===== config.mk =====
export PLATFORM = asap7
export DESIGN_NAME = qmr_fault_manager
export DESIGN_NICKNAME = d
export VERILOG_FILES = /design/src/rtl/qmr_fault_manager.sv
export SDC_FILE = /design/constraint.sdc
export NUM_CORES = 1
export LEC_CHECK = 0
export BUFFER_PORTS_ARGS = -buffer_cell BUFx2_ASAP7_75t_R
export CAP_MARGIN = 20
export CORE_MARGIN = 1
export CORE_UTILIZATION = 40
export CORNER = TC
export CTS_CLUSTER_DIAMETER = 20
export DETAILED_ROUTE_END_ITERATION = 8
export HOLD_SLACK_MARGIN = 10.0
export PLACE_DENSITY = 0.65
export SLEW_MARGIN = 15
export SYNTH_ARGS = -nofsm -noshare
export SYNTH_HDL_FRONTEND = slang
export SYNTH_SLANG_ARGS = --single-unit

===== constraint.sdc =====
# times in ps, capacitances in fF
create_clock -name clk -period 490 [get_ports clk]
set_clock_uncertainty 5 [all_clocks]
set_input_delay 98 -clock clk [delete_from_list [all_inputs] [get_ports clk]]
set_output_delay 98 -clock clk [all_outputs]
set_load 5 [all_outputs]

===== src/rtl/qmr_fault_manager.sv =====
`default_nettype none
// ============================================================================
// Module      : qmr_fault_manager
// Description : Fault bookkeeping and periodic self-test sequencer for a
//               5-ALU voted array.
//               - Samples the voter's per-ALU vote counts whenever the pipeline
//                 consumes a result (op_valid) or a self-test vector issues.
//               - Counts disagreements per ALU (err_cnt1..5) and
//                 no-majority events (nomaj_cnt). Both saturate.
//               - Quarantines an ALU once its count reaches ERR_THRESH.
//               - Raises a sticky fault_irq and flags fatal below 3 healthy ALUs.
//               - After TEST_PERIOD idle cycles, requests the array (test_req),
//                 waits for test_gnt, then drives one test vector (test_valid).
// Ports       : clk, reset            - clock, synchronous active-high reset
//               op_valid              - pipeline consumes a voted result
//               vote_cnt1..5          - per-ALU vote counts from the voter
//               clear_faults          - clears all fault state
//               test_gnt              - ALU array granted to the self-test
//               test_req/test_valid   - self-test handshake
//               test_a/b/alu_control  - self-test vector (zero when idle)
//               alu_quarantine        - bit i-1 set: ALUi quarantined
//               err_cnt1..5, nomaj_cnt- fault counters
//               healthy_count, fault_irq, fatal - health summary
// Revision    : 1.0 - initial release
// ============================================================================
module qmr_fault_manager #(
    parameter int N           = 64,
    parameter int CNT_W       = 8,
    parameter int ERR_THRESH  = 4,
    parameter int TEST_PERIOD = 1024
) (
    input  logic             clk,
    input  logic             reset,
    input  logic             op_valid,
    input  logic [2:0]       vote_cnt1,
    input  logic [2:0]       vote_cnt2,
    input  logic [2:0]       vote_cnt3,
    input  logic [2:0]       vote_cnt4,
    input  logic [2:0]       vote_cnt5,
    input  logic             clear_faults,
    input  logic             test_gnt,
    output logic             test_req,
    output logic             test_valid,
    output logic [N-1:0]     test_a,
    output logic [N-1:0]     test_b,
    output logic [3:0]       test_alu_control,
    output logic [4:0]       alu_quarantine,
    output logic [CNT_W-1:0] err_cnt1,
    output logic [CNT_W-1:0] err_cnt2,
    output logic [CNT_W-1:0] err_cnt3,
    output logic [CNT_W-1:0] err_cnt4,
    output logic [CNT_W-1:0] err_cnt5,
    output logic [CNT_W-1:0] nomaj_cnt,
    output logic [2:0]       healthy_count,
    output logic             fault_irq,
    output logic             fatal
);

    localparam int               c_TW        = $clog2(TEST_PERIOD + 1);
    localparam logic [c_TW-1:0]  c_PERIOD    = c_TW'(TEST_PERIOD);
    localparam logic [CNT_W-1:0] c_CNT_MAX   = '1;
    // A threshold above the counter range can never be reached; guard the
    // truncated compare value so it cannot alias onto a smaller count.
    localparam bit               c_THR_OK    = (ERR_THRESH >= 1) &&
                                               (ERR_THRESH <= (2**CNT_W) - 1);
    localparam logic [CNT_W-1:0] c_THR_M1    = CNT_W'(ERR_THRESH - 1);
    localparam logic [N-1:0]     c_PAT_A     = N'({((N + 1) / 2){2'b10}});
    localparam logic [N-1:0]     c_PAT_B     = N'({((N + 1) / 2){2'b01}});

    localparam logic [1:0] c_ST_IDLE  = 2'd0;
    localparam logic [1:0] c_ST_WAIT  = 2'd1;
    localparam logic [1:0] c_ST_ISSUE = 2'd2;

    logic [2:0]       w_votes [5];
    logic             w_sample;
    logic             w_maj;
    logic [4:0]       w_inc;
    logic [4:0]       w_qset;
    logic [CNT_W-1:0] r_err [5];
    logic [4:0]       r_quar;
    logic [CNT_W-1:0] r_nomaj;
    logic             r_irq;
    logic [1:0]       r_state;
    logic [c_TW-1:0]  r_idle;
    logic [c_TW-1:0]  w_idle_next;
    logic [1:0]       r_vec_idx;
    logic             r_test_req;
    logic             r_test_valid;
    logic [3:0]       w_ctrl;
    logic [2:0]       w_qsum;

    assign w_votes[0] = vote_cnt1;
    assign w_votes[1] = vote_cnt2;
    assign w_votes[2] = vote_cnt3;
    assign w_votes[3] = vote_cnt4;
    assign w_votes[4] = vote_cnt5;

    // One sample per cycle even if a test vector and a pipeline op coincide.
    assign w_sample = op_valid | r_test_valid;
    assign w_maj    = (w_votes[0] >= 3'd3) | (w_votes[1] >= 3'd3) |
                      (w_votes[2] >= 3'd3) | (w_votes[3] >= 3'd3) |
                      (w_votes[4] >= 3'd3);

    generate
        for (genvar gi = 0; gi < 5; gi++) begin : g_alu
            assign w_inc[gi]  = w_sample & w_maj & (w_votes[gi] < 3'd3) &
                                ~r_quar[gi] & (r_err[gi] != c_CNT_MAX);
            assign w_qset[gi] = w_inc[gi] & c_THR_OK & (r_err[gi] == c_THR_M1);

            always_ff @(posedge clk) begin
                if (reset || clear_faults) begin
                    r_err[gi]  <= '0;
                    r_quar[gi] <= 1'b0;
                end else begin
                    if (w_inc[gi])
                        r_err[gi] <= r_err[gi] + 1'b1;
                    if (w_qset[gi])
                        r_quar[gi] <= 1'b1;
                end
            end
        end
    endgenerate

    always_ff @(posedge clk) begin
        if (reset || clear_faults) begin
            r_nomaj <= '0;
            r_irq   <= 1'b0;
        end else begin
            if (w_sample && !w_maj && (r_nomaj != c_CNT_MAX))
                r_nomaj <= r_nomaj + 1'b1;
            if ((w_sample && !w_maj) || (|w_qset))
                r_irq <= 1'b1;
        end
    end

    assign w_idle_next = op_valid ? '0 :
                         (r_idle == c_PERIOD) ? r_idle : r_idle + 1'b1;

    // Self-test sequencer; the idle timer and vector index ignore clear_faults.
    always_ff @(posedge clk) begin
        if (reset) begin
            r_state      <= c_ST_IDLE;
            r_idle       <= '0;
            r_vec_idx    <= '0;
            r_test_req   <= 1'b0;
            r_test_valid <= 1'b0;
        end else begin
            case (r_state)
                c_ST_IDLE: begin
                    r_idle <= w_idle_next;
                    if (r_idle == c_PERIOD) begin
                        r_state    <= c_ST_WAIT;
                        r_test_req <= 1'b1;
                    end
                end
                c_ST_WAIT: begin
                    r_idle <= w_idle_next;
                    if (test_gnt) begin
                        r_state      <= c_ST_ISSUE;
                        r_test_req   <= 1'b0;
                        r_test_valid <= 1'b1;
                    end
                end
                c_ST_ISSUE: begin
                    r_state      <= c_ST_IDLE;
                    r_test_valid <= 1'b0;
                    r_idle       <= '0;
                    r_vec_idx    <= r_vec_idx + 1'b1;
                end
                default: begin
                    r_state      <= c_ST_IDLE;
                    r_test_req   <= 1'b0;
                    r_test_valid <= 1'b0;
                end
            endcase
        end
    end

    always_comb begin
        w_ctrl = 4'b0010;
        case (r_vec_idx)
            2'd0:    w_ctrl = 4'b0010;
            2'd1:    w_ctrl = 4'b0110;
            2'd2:    w_ctrl = 4'b0000;
            default: w_ctrl = 4'b0001;
        endcase
    end

    assign w_qsum = {2'b00, r_quar[0]} + {2'b00, r_quar[1]} + {2'b00, r_quar[2]} +
                    {2'b00, r_quar[3]} + {2'b00, r_quar[4]};

    assign test_req         = r_test_req;
    assign test_valid       = r_test_valid;
    assign test_a           = r_test_valid ? c_PAT_A : '0;
    assign test_b           = r_test_valid ? c_PAT_B : '0;
    assign test_alu_control = r_test_valid ? w_ctrl : 4'b0000;
    assign alu_quarantine   = r_quar;
    assign err_cnt1         = r_err[0];
    assign err_cnt2         = r_err[1];
    assign err_cnt3         = r_err[2];
    assign err_cnt4         = r_err[3];
    assign err_cnt5         = r_err[4];
    assign nomaj_cnt        = r_nomaj;
    assign healthy_count    = 3'd5 - w_qsum;
    assign fault_irq        = r_irq;
    assign fatal            = (healthy_count < 3'd3);

endmodule
`default_nettype wire


==> results of run 1 <==
[cells by family (layout without fill, tap and decap cells)]
family,after synthesis,after routing
AND/OR/NAND/NOR,184,184
other,1,65
XOR/XNOR,19,19
flip-flops,71,71
adder cells (fa/ha/maj),2,2
AO/OA/AOI/OAI,80,80
buffers and inverters,214,234
[power breakdown]
part	total [mW]	internal [mW]	switching, mW
Clock	0.128	0.0650	0.0632
Combinational	0.0378	0.00795	0.0298
Sequential	0.173	0.171	0.00120
Total	0.339	0.244	0.0942
[state kept, by name, summed over array words and instances (netlist names)]
signal	cells
nomaj_cnt	8
test_valid	1
fault_irq	1
test_req	1
alu_quarantine	5
r_vec_idx	2
r_idle	11
r_state	2
r_err	40
[worst min path at each step]
stage | end | slack [ps] | cells after the start
after floorplan | nomaj_cnt[3]$_SDFFE_PP0P_ | 50 | 1
after global placement | nomaj_cnt[3]$_SDFFE_PP0P_ | 51 | 1
after detailed placement | nomaj_cnt[3]$_SDFFE_PP0P_ | 52 | 1
after CTS | r_vec_idx[0]$_SDFFE_PP0P_ | 45 | 2
after global routing | r_vec_idx[0]$_SDFFE_PP0P_ | 43 | 2
final | r_vec_idx[0]$_SDFFE_PP0P_ | 47 | 2
[synthesized netlist by cell type (11+ instances only)]
library cell | n | area share, %
AO21x1 | 18 | 2.4
AND3x1 | 36 | 4.9
OR3x1 | 23 | 3.1
AOI21x1 | 14 | 2.5
AND4x1 | 17 | 2.7
NAND2x1 | 12 | 1.6
NOR2x1 | 18 | 2.4
BUFx2 | 141 | 16
AND5x1 | 11 | 2.0
DFFHQNx1 | 71 | 32
OA21x2 | 16 | 2.5
AND2x2 | 24 | 3.3
INVx1 | 70 | 4.7
XNOR2x2 | 16 | 4.0
OAI21x1 | 16 | 2.9
OR4x1 | 19 | 3.0
[cell usage in the layout, fill, tap and decap left out, types with 2 or more instances in the layout]
master,instances
TIELOx1,65
OR4x1,19
OAI21x1,16
BUFx2,146
BUFx3,2
AO31x2,3
OR2x2,7
XNOR2x2,16
NAND2x1,12
BUFx4,9
OR3x1,23
AND3x1,36
OR5x1,9
OA211x2,9
XOR2x2,2
AOI21x1,14
NOR3x1,3
AND4x1,17
DFFHQNx1,71
NOR2x1,18
INVx3,2
OA21x2,16
AO21x1,18
BUFx10,3
AND2x2,24
AND5x1,11
INVx1,69
[per-layer routing]
metal	share of wire (%)	global-route usage, %	routed length [um]
M6	0	0	0
M5	8.0	3.84	112
M7	0	0	0
M2	35	14.9	491
M4	10	3.70	145
M3	46	14.8	648
[metrics by stage]
| stage | power [mW] | setup slack, ps | util [%] | instances | hold WS (ps) |
|---|---|---|---|---|---|
| after global placement | 0.217 | 100 | 44.8 | 731 | 51.2 |
| after detailed placement | 0.217 | 93.3 | 44.8 | 731 | 51.9 |
| final | 0.339 | 17.6 | 46.0 | 747 | 47.0 |
| after CTS | 0.340 | 21.1 | 46.0 | 747 | 45.3 |
| after global routing | 0.348 | 8.50 | 46.0 | 747 | 43.0 |
| after floorplan | 0.220 | 44.5 | - | 635 | 49.7 |
[worst reg2reg max path, stage by stage (launching register included)]
cell      delay [ps]
DFFHQNx1          71
OR4x1             56
OR5x1             55
AND3x1            48
AO221x1           47
OA31x2            26
[final cells by class]
type	instances	share of cell area, %
repair buffers	148	15.0
clock buffers	13	2.28
inverters	70	4.26
flip-flops and latches	71	28.7
multi-input cells	285	41.8
clock inverters	3	0.343
well taps	92	3.71
tie cells	65	3.94
==> impl_metrics.py, run 1 <==
metrics = {
    "synth": {
        "synthAdderAreaFrac_pct": 0.519,
        "synth_top_flop_cell": "DFFHQNx1",
        "synthCells": 571,
        "synthArstFlopShare_pct": 0,
        "synth_comb_area_leader": "simple AND/OR/NAND/NOR gates",
        "syn_avg_cell_area_sq_um": 0.113,
        "synth-compound-area-share_pct": 14.0,
        "synth_cell_type_count": 36,
        "ys_seq_area_share_pct": 32.1,
        "synth_seq_cells": 71,
        "synth_xor_area_share_pct": 4.74,
        "netlist_area_sq_um": 64.6,
        "yosys_warnings": 1,
        "synth-simple-area-share_pct": 27.5,
    },
    "timing": {
        "fmax_mhz": 2120,
        "setup_tns_ps": 0,
        "fin_crit_sh_pct": 96.4,
        "rsz0062_at_grt": "no",
        "setup_violations": 0,
        "hold_viol": 0,
        "period_minus_slack_ps": 472,
        "report.final.slew_viol_count": 0,
        "tightest_slew_ps": 128,
        "relSlewSlack_pct": 59.9,
    },
    "setup_path": {
        "worstPathMaxFanout": 5,
        "worst-endpoint-arrival_ps": 369,
        "crit_chain": "INVx1 -> FAx1 -> MAJx2 -> XOR2x2 -> BUFx2",
        "r2r_slack_ps": 181,
        "critPathMaxStageDelay_ps": 96,
        "crit_start": "alu_quarantine[3]$_SDFFE_PP0P_",
        "reg2reg_depth": 5,
        "required_ps": 387,
        "crit_buf_inv": 2,
        "critPathLaunchType": "flop",
        "slowest_stage": "FAx1",
        "crit_family": "adder cells",
        "worstSetupEndpointType": "primary output",
        "rr_startpoint": "r_err[4][3]$_SDFFCE_PN0P_",
        "worst-path-stages": 5,
        "crit_path_end": "healthy_count[1]",
        "setup.worst_path.class": "flop to primary output",
        "rr_endpoint": "fault_irq$_SDFFE_PP0P_",
    },
    "cells_and_area": {
        "syn_to_final_growth_pct": 11.9,
        "fin_nets": 671,
        "n_fill_cell": 864,
        "multi_input_area_sq_um": 30.2,
        "drive_above_1_share_pct": 38.0,
        "final_area_sq_um": 72.2,
        "antennaDiodeCount": 0,
        "regArea_sq_um": 20.7,
    },
    "min_path": {
        "hp-class": "input pin to flop",
        "min-delay-start": "reset",
    },
    "cts": {
        "cts-root-buf": "BUFx4",
        "cts_resized": 0,
        "postCtsSetupRepairBufs": 0,
        "max-clock-path-buffers": 2,
        "cts_buffers": 9,
        "cts.sinks": 71,
        "cts_hold_buffers": 0,
        "cts_tree": "built",
        "clk_latency_ps": 64,
        "path_clk_slew_ps": 23,
        "cts_max_level": 3,
    },
    "drt": {
        "vias": 4803,
        "drt_iter0_markers": 127,
        "dr.pass1.iters": 3,
        "drc": 0,
        "wirelength_um": 1400,
        "viasPerCell": 6.43,
        "final_antenna_net_count": 0,
        "wl_per_cell_um": 1.87,
    },
    "floorplanning": {
        "io_pins": 212,
        "rows": 46,
        "dieWidth_um": 14.7,
        "dieArea_sq_um": 216,
        "die_y_um": 14.7,
        "floorplan.initialDensity_pct": 41.1,
        "core_area_sq_um": 157,
    },
    "grt": {
        "gr-total-overflow": 0,
        "grt_pass1_vias": 4575,
        "grt_pass1_wl_um": 2110,
        "grt_max_degree": 55,
        "grt.total_usage_pct": 7.58,
    },
    "status": {
        "status": "complete, no violations",
    },
    "place": {
        "port_buffers": 146,
        "dp_hpwl_um": 1110,
        "place_area_sq_um": 70.3,
        "place.gp.congestion": 0.568,
    },
    "power": {
        "vdd_drop_max_mv": 1.55,
        "p_per_area_mw_per_mm2": 4690,
        "p_leak_nw": 71.2,
    },
    "run": {
        "drv_cap": 0,
    },
}
Note: power is estimated with default switching activity, not from simulation.
==> inputs of run 2 (changes only) <==
--- a/config.mk
+++ b/config.mk
@@ -14,6 +14,7 @@
 export DETAILED_ROUTE_END_ITERATION = 8
 export HOLD_SLACK_MARGIN = 10.0
 export PLACE_DENSITY = 0.65
+export REMOVE_ABC_BUFFERS = 1
 export SLEW_MARGIN = 15
 export SYNTH_ARGS = -nofsm -noshare
 export SYNTH_HDL_FRONTEND = slang
==> impl_metrics.py, run 2 (same netlist as run 1, synthesis figures left out) <==
metrics = {
    "status": {
        "status": "complete, no violations",
    },
    "cells_and_area": {
        "antennaDiodeCount": 0,
        "final_cell_mix": "BUFx2 (149), DFFHQNx1 (71), INVx1 (69)",
        "n_fill_cell": 818,
        "largest_reg_flops": 40,
        "fin_nets": 672,
        "drive_above_1_share_pct": 38.0,
        "syn_to_final_growth_pct": 11.4,
        "layout_commonest_cell": "BUFx2",
        "top_register": "r_err",
        "final_core_util_pct": 45.8,
    },
    "drt": {
        "drc": 0,
        "wirelength_um": 1390,
        "viasPerCell": 6.36,
        "vias": 4749,
        "wirelength_m2_um": 465,
        "m4_wirelength_um": 197,
        "dr.pass1.iters": 2,
        "wl_per_cell_um": 1.86,
        "final_antenna_net_count": 0,
        "dr.max_layer_used": "M5",
        "drt_iter0_markers": 76,
        "wl_m3_um": 628,
    },
    "setup_path": {
        "r2r_slack_ps": 181,
        "worstPathMaxFanout": 5,
        "worstSetupEndpointType": "primary output",
        "worst-endpoint-arrival_ps": 352,
        "critPathLaunchType": "flop",
        "required_ps": 387,
        "setup.worst_path.class": "flop to primary output",
    },
    "cts": {
        "cts_buffers": 9,
        "cts_tree": "built",
        "max-clock-path-buffers": 2,
        "path_clk_slew_ps": 22,
        "cts_resized": 0,
        "cts_max_level": 3,
        "clk_latency_ps": 63,
        "cts-root-buf": "BUFx4",
        "cts.sinks": 71,
    },
    "floorplanning": {
        "io_pins": 212,
        "dieArea_sq_um": 216,
        "rows": 46,
        "die_y_um": 14.7,
        "core_area_sq_um": 157,
        "floorplan.initialDensity_pct": 41.1,
        "dieWidth_um": 14.7,
    },
    "timing": {
        "relSlewSlack_pct": 59.3,
        "rsz0062_at_grt": "no",
        "hold_viol": 0,
        "report.final.slew_viol_count": 0,
        "fin_ws_ps": 35.4,
        "tightest_slew_ps": 130,
        "period_minus_slack_ps": 455,
        "fin_crit_sh_pct": 92.8,
        "setup_violations": 0,
        "fmax_mhz": 2200,
        "setup_tns_ps": 0,
        "whs_ps": 44.9,
    },
    "grt": {
        "grt.total_usage_pct": 7.70,
        "grt_max_degree": 68,
        "grt_pass1_vias": 4633,
        "gr-total-overflow": 0,
        "grt_pass1_wl_um": 2110,
    },
    "power": {
        "vdd_drop_max_mv": 1.14,
        "switching_power_mw": 0.0877,
        "power_frac_comb_pct": 11.9,
        "pwr-share-seq_pct": 54.4,
        "p_per_area_mw_per_mm2": 4410,
        "p_leak_nw": 70.7,
        "clockPowerShare_pct": 33.7,
        "finalPower_mw": 0.317,
        "internal_power_mw": 0.230,
        "p_sw_share_pct": 27.6,
    },
    "min_path": {
        "hp-class": "input pin to flop",
    },
    "place": {
        "dpl_worst_slack_ps": 83.4,
        "place.gp.congestion": 0.549,
        "port_buffers": 146,
        "dp_hpwl_um": 1110,
    },
    "run": {
        "drv_cap": 0,
    },
}
==> run 2: layer usage <==
layer	up-vias	global-route usage, %
M1	1890	-
M2	2431	13.9
M3	323	14.8
M4	105	5.97
M5	0	3.43
M6	0	0
M7	-	0
==> run 2: layout make-up <==
cell class                      count  area (sq um)  share of cell area, %
Timing Repair Buffer              149          10.9                   15.2
Sequential cell                    71          20.7                   28.8
Multi-Input combinational cell    285          30.2                   42.0
Clock buffer                       15          1.49                   2.07
Tap cell                           92          2.68                   3.73
Inverter                           70          3.08                   4.28
Tie cell                           65          2.84                   3.95
==> run 2: repair_timing <==
item	in CTS	in global routing
endpoints found under the setup margin	0	1
hold buffers	0	0
setup buffers	0	1
==> run 2: worst paths after layout <==
check / startpoint / to / depth (start not counted)
worst max-delay path: alu_quarantine[3]$_SDFFE_PP0P_ / healthy_count[0] / 6
worst min-delay path: reset / r_vec_idx[0]$_SDFFE_PP0P_ / 2
worst max register to register: r_err[4][3]$_SDFFCE_PN0P_ / fault_irq$_SDFFE_PP0P_ / 5
worst min register to register: nomaj_cnt[3]$_SDFFE_PP0P_ / nomaj_cnt[3]$_SDFFE_PP0P_ / 1
==> run 2: critical path, stage by stage (launching register included) <==
cell	delay (ps)
DFFHQNx1	68
INVx1	27
FAx1	72
BUFx3	28
XNOR2x2	30
XNOR2x2	34
BUFx2	27
==> run 2: power by group through the flow <==
stage | combinational [mW] | sequential (mW) | clock, mW
after global placement | 0.0371 | 0.180 | 0
after detailed placement | 0.0373 | 0.180 | 0
after CTS | 0.0373 | 0.173 | 0.108
after global routing | 0.0394 | 0.173 | 0.114
after floorplan | 0.0302 | 0.180 | 0
final | 0.0378 | 0.173 | 0.107
==> run 2: metrics by stage <==
stage,cell area [sq um],cells
after floorplan,56.8,491
after CTS,71.8,746
after global placement,70.3,731
after detailed placement,70.3,731
after global routing,71.9,747
final,71.9,747
==> inputs of run 3 (changes only) <==
--- a/config.mk
+++ b/config.mk
@@ -14,6 +14,7 @@
 export DETAILED_ROUTE_END_ITERATION = 8
 export HOLD_SLACK_MARGIN = 10.0
 export PLACE_DENSITY = 0.65
+export RECOVER_POWER = 25
 export REMOVE_ABC_BUFFERS = 1
 export SLEW_MARGIN = 15
 export SYNTH_ARGS = -nofsm -noshare
==> impl_metrics.py, run 3 (same netlist as run 1, synthesis figures left out) <==
metrics = {
    "grt": {
        "m2_usage_pct": 13.9,
        "m3_usage_pct": 14.8,
        "grt_pass1_wl_um": 2110,
        "grt.total_usage_pct": 7.70,
        "grt_pass1_vias": 4633,
        "grt_max_degree": 68,
        "m4_usage_pct": 5.97,
        "gr-total-overflow": 0,
        "grt.busiest_layer": "M3",
    },
    "min_path": {
        "hp-class": "input pin to flop",
        "min-delay-start": "reset",
    },
    "setup_path": {
        "setup.worst_path.class": "flop to primary output",
        "worstPathMaxFanout": 5,
        "critPathLaunchType": "flop",
        "rr_startpoint": "r_err[4][3]$_SDFFCE_PN0P_",
        "worstSetupEndpointType": "primary output",
        "worst-endpoint-arrival_ps": 352,
        "required_ps": 387,
        "crit_start": "alu_quarantine[3]$_SDFFE_PP0P_",
    },
    "cts": {
        "cts.sinks": 71,
        "max-clock-path-buffers": 2,
        "cts_max_level": 3,
        "cts_buffers": 9,
        "cts_hold_buffers": 0,
        "cts_tree": "built",
        "cts_resized": 0,
        "path_clk_slew_ps": 22,
        "clk_latency_ps": 63,
        "cts-root-buf": "BUFx4",
    },
    "power": {
        "p_per_area_mw_per_mm2": 4410,
        "p_leak_nw": 70.7,
        "vdd_drop_max_mv": 1.14,
    },
    "cells_and_area": {
        "fin_cells": 747,
        "drive_above_1_share_pct": 37.9,
        "largest_reg_flops": 40,
        "syn_to_final_growth_pct": 11.4,
        "top_register": "r_err",
        "antennaDiodeCount": 0,
        "layout_commonest_cell": "BUFx2",
        "final_cell_mix": "BUFx2 (149), DFFHQNx1 (71), INVx1 (69)",
        "fin_nets": 672,
    },
    "drt": {
        "wl_per_cell_um": 1.86,
        "final_antenna_net_count": 0,
        "drc": 0,
        "viasPerCell": 6.36,
        "wirelength_um": 1390,
        "vias": 4749,
        "dr.pass1.iters": 2,
        "drt_iter0_markers": 76,
    },
    "timing": {
        "rsz0062_at_grt": "no",
        "period_minus_slack_ps": 455,
        "report.final.slew_viol_count": 0,
        "hold_viol": 0,
        "fmax_mhz": 2200,
        "setup_violations": 0,
        "relSlewSlack_pct": 59.3,
        "fin_ws_ps": 35.4,
        "fin_crit_sh_pct": 92.8,
        "setup_tns_ps": 0,
        "tightest_slew_ps": 130,
    },
    "place": {
        "place.gp.congestion": 0.549,
        "port_buffers": 146,
        "dpl_worst_slack_ps": 83.4,
        "dp_hpwl_um": 1110,
        "dp.cells": 731,
    },
    "floorplanning": {
        "dieArea_sq_um": 216,
        "floorplan.initialDensity_pct": 41.1,
        "dieWidth_um": 14.7,
        "io_pins": 212,
        "rows": 46,
        "die_y_um": 14.7,
        "core_area_sq_um": 157,
    },
    "status": {
        "status": "complete, no violations",
    },
    "run": {
        "drv_cap": 0,
    },
}
## run 3: report_power, final
group          total [mW]  switching, mW  internal (mW)  leakage, nW
Sequential          0.173        0.00121          0.172         15.5
Combinational      0.0377         0.0298        0.00790         53.4
Clock               0.107         0.0568         0.0500         1.69
## run 3: cell type report
cell class                      instances  area [sq um]
Tap cell                               92          2.68
Sequential cell                        71          20.7
Timing Repair Buffer                  149          10.9
Multi-Input combinational cell        285          30.2
Fill cell                             817          85.0
Inverter                               70          3.08
Clock buffer                           15          1.49
Tie cell                               65          2.84
## run 3: stage by stage
step | power, mW | util (%) | instance area, sq um | hold slack [ps]
after detailed placement | 0.217 | 44.8 | 70.3 | 53.0
after floorplan | 0.210 | - | 56.8 | 49.7
final | 0.317 | 45.8 | 71.9 | 44.9
after global placement | 0.217 | 44.8 | 70.3 | 51.3
after global routing | 0.326 | 45.8 | 71.9 | 41.2
after CTS | 0.319 | 45.8 | 71.8 | 43.6
## run 3: layer usage
layer | up-vias | wire length, um
M7 | - | 0
M6 | 0 | 0
M5 | 0 | 95
M4 | 105 | 197
M3 | 323 | 628
M2 | 2431 | 465
M1 | 1890 | -
## run 3: what timing repair did
item	in CTS	in global routing
setup buffers	0	1
endpoints found under the setup margin	0	1
hold endpoints to repair	0	0
## run 3: path summary, 6_finish.rpt
| path | endpoint | slack [ps] | depth (start not counted) |
|---|---|---|---|
| max | healthy_count[0] | 35 | 6 |
| min | r_vec_idx[0]$_SDFFE_PP0P_ | 45 | 2 |
| max reg2reg | fault_irq$_SDFFE_PP0P_ | 181 | 5 |
| min reg2reg | nomaj_cnt[3]$_SDFFE_PP0P_ | 53 | 1 |
## run 3: critical path: stages (launching register included)
cell      delay, ps
DFFHQNx1         68
INVx1            27
FAx1             72
BUFx3            28
XNOR2x2          30
XNOR2x2          34
BUFx2            27
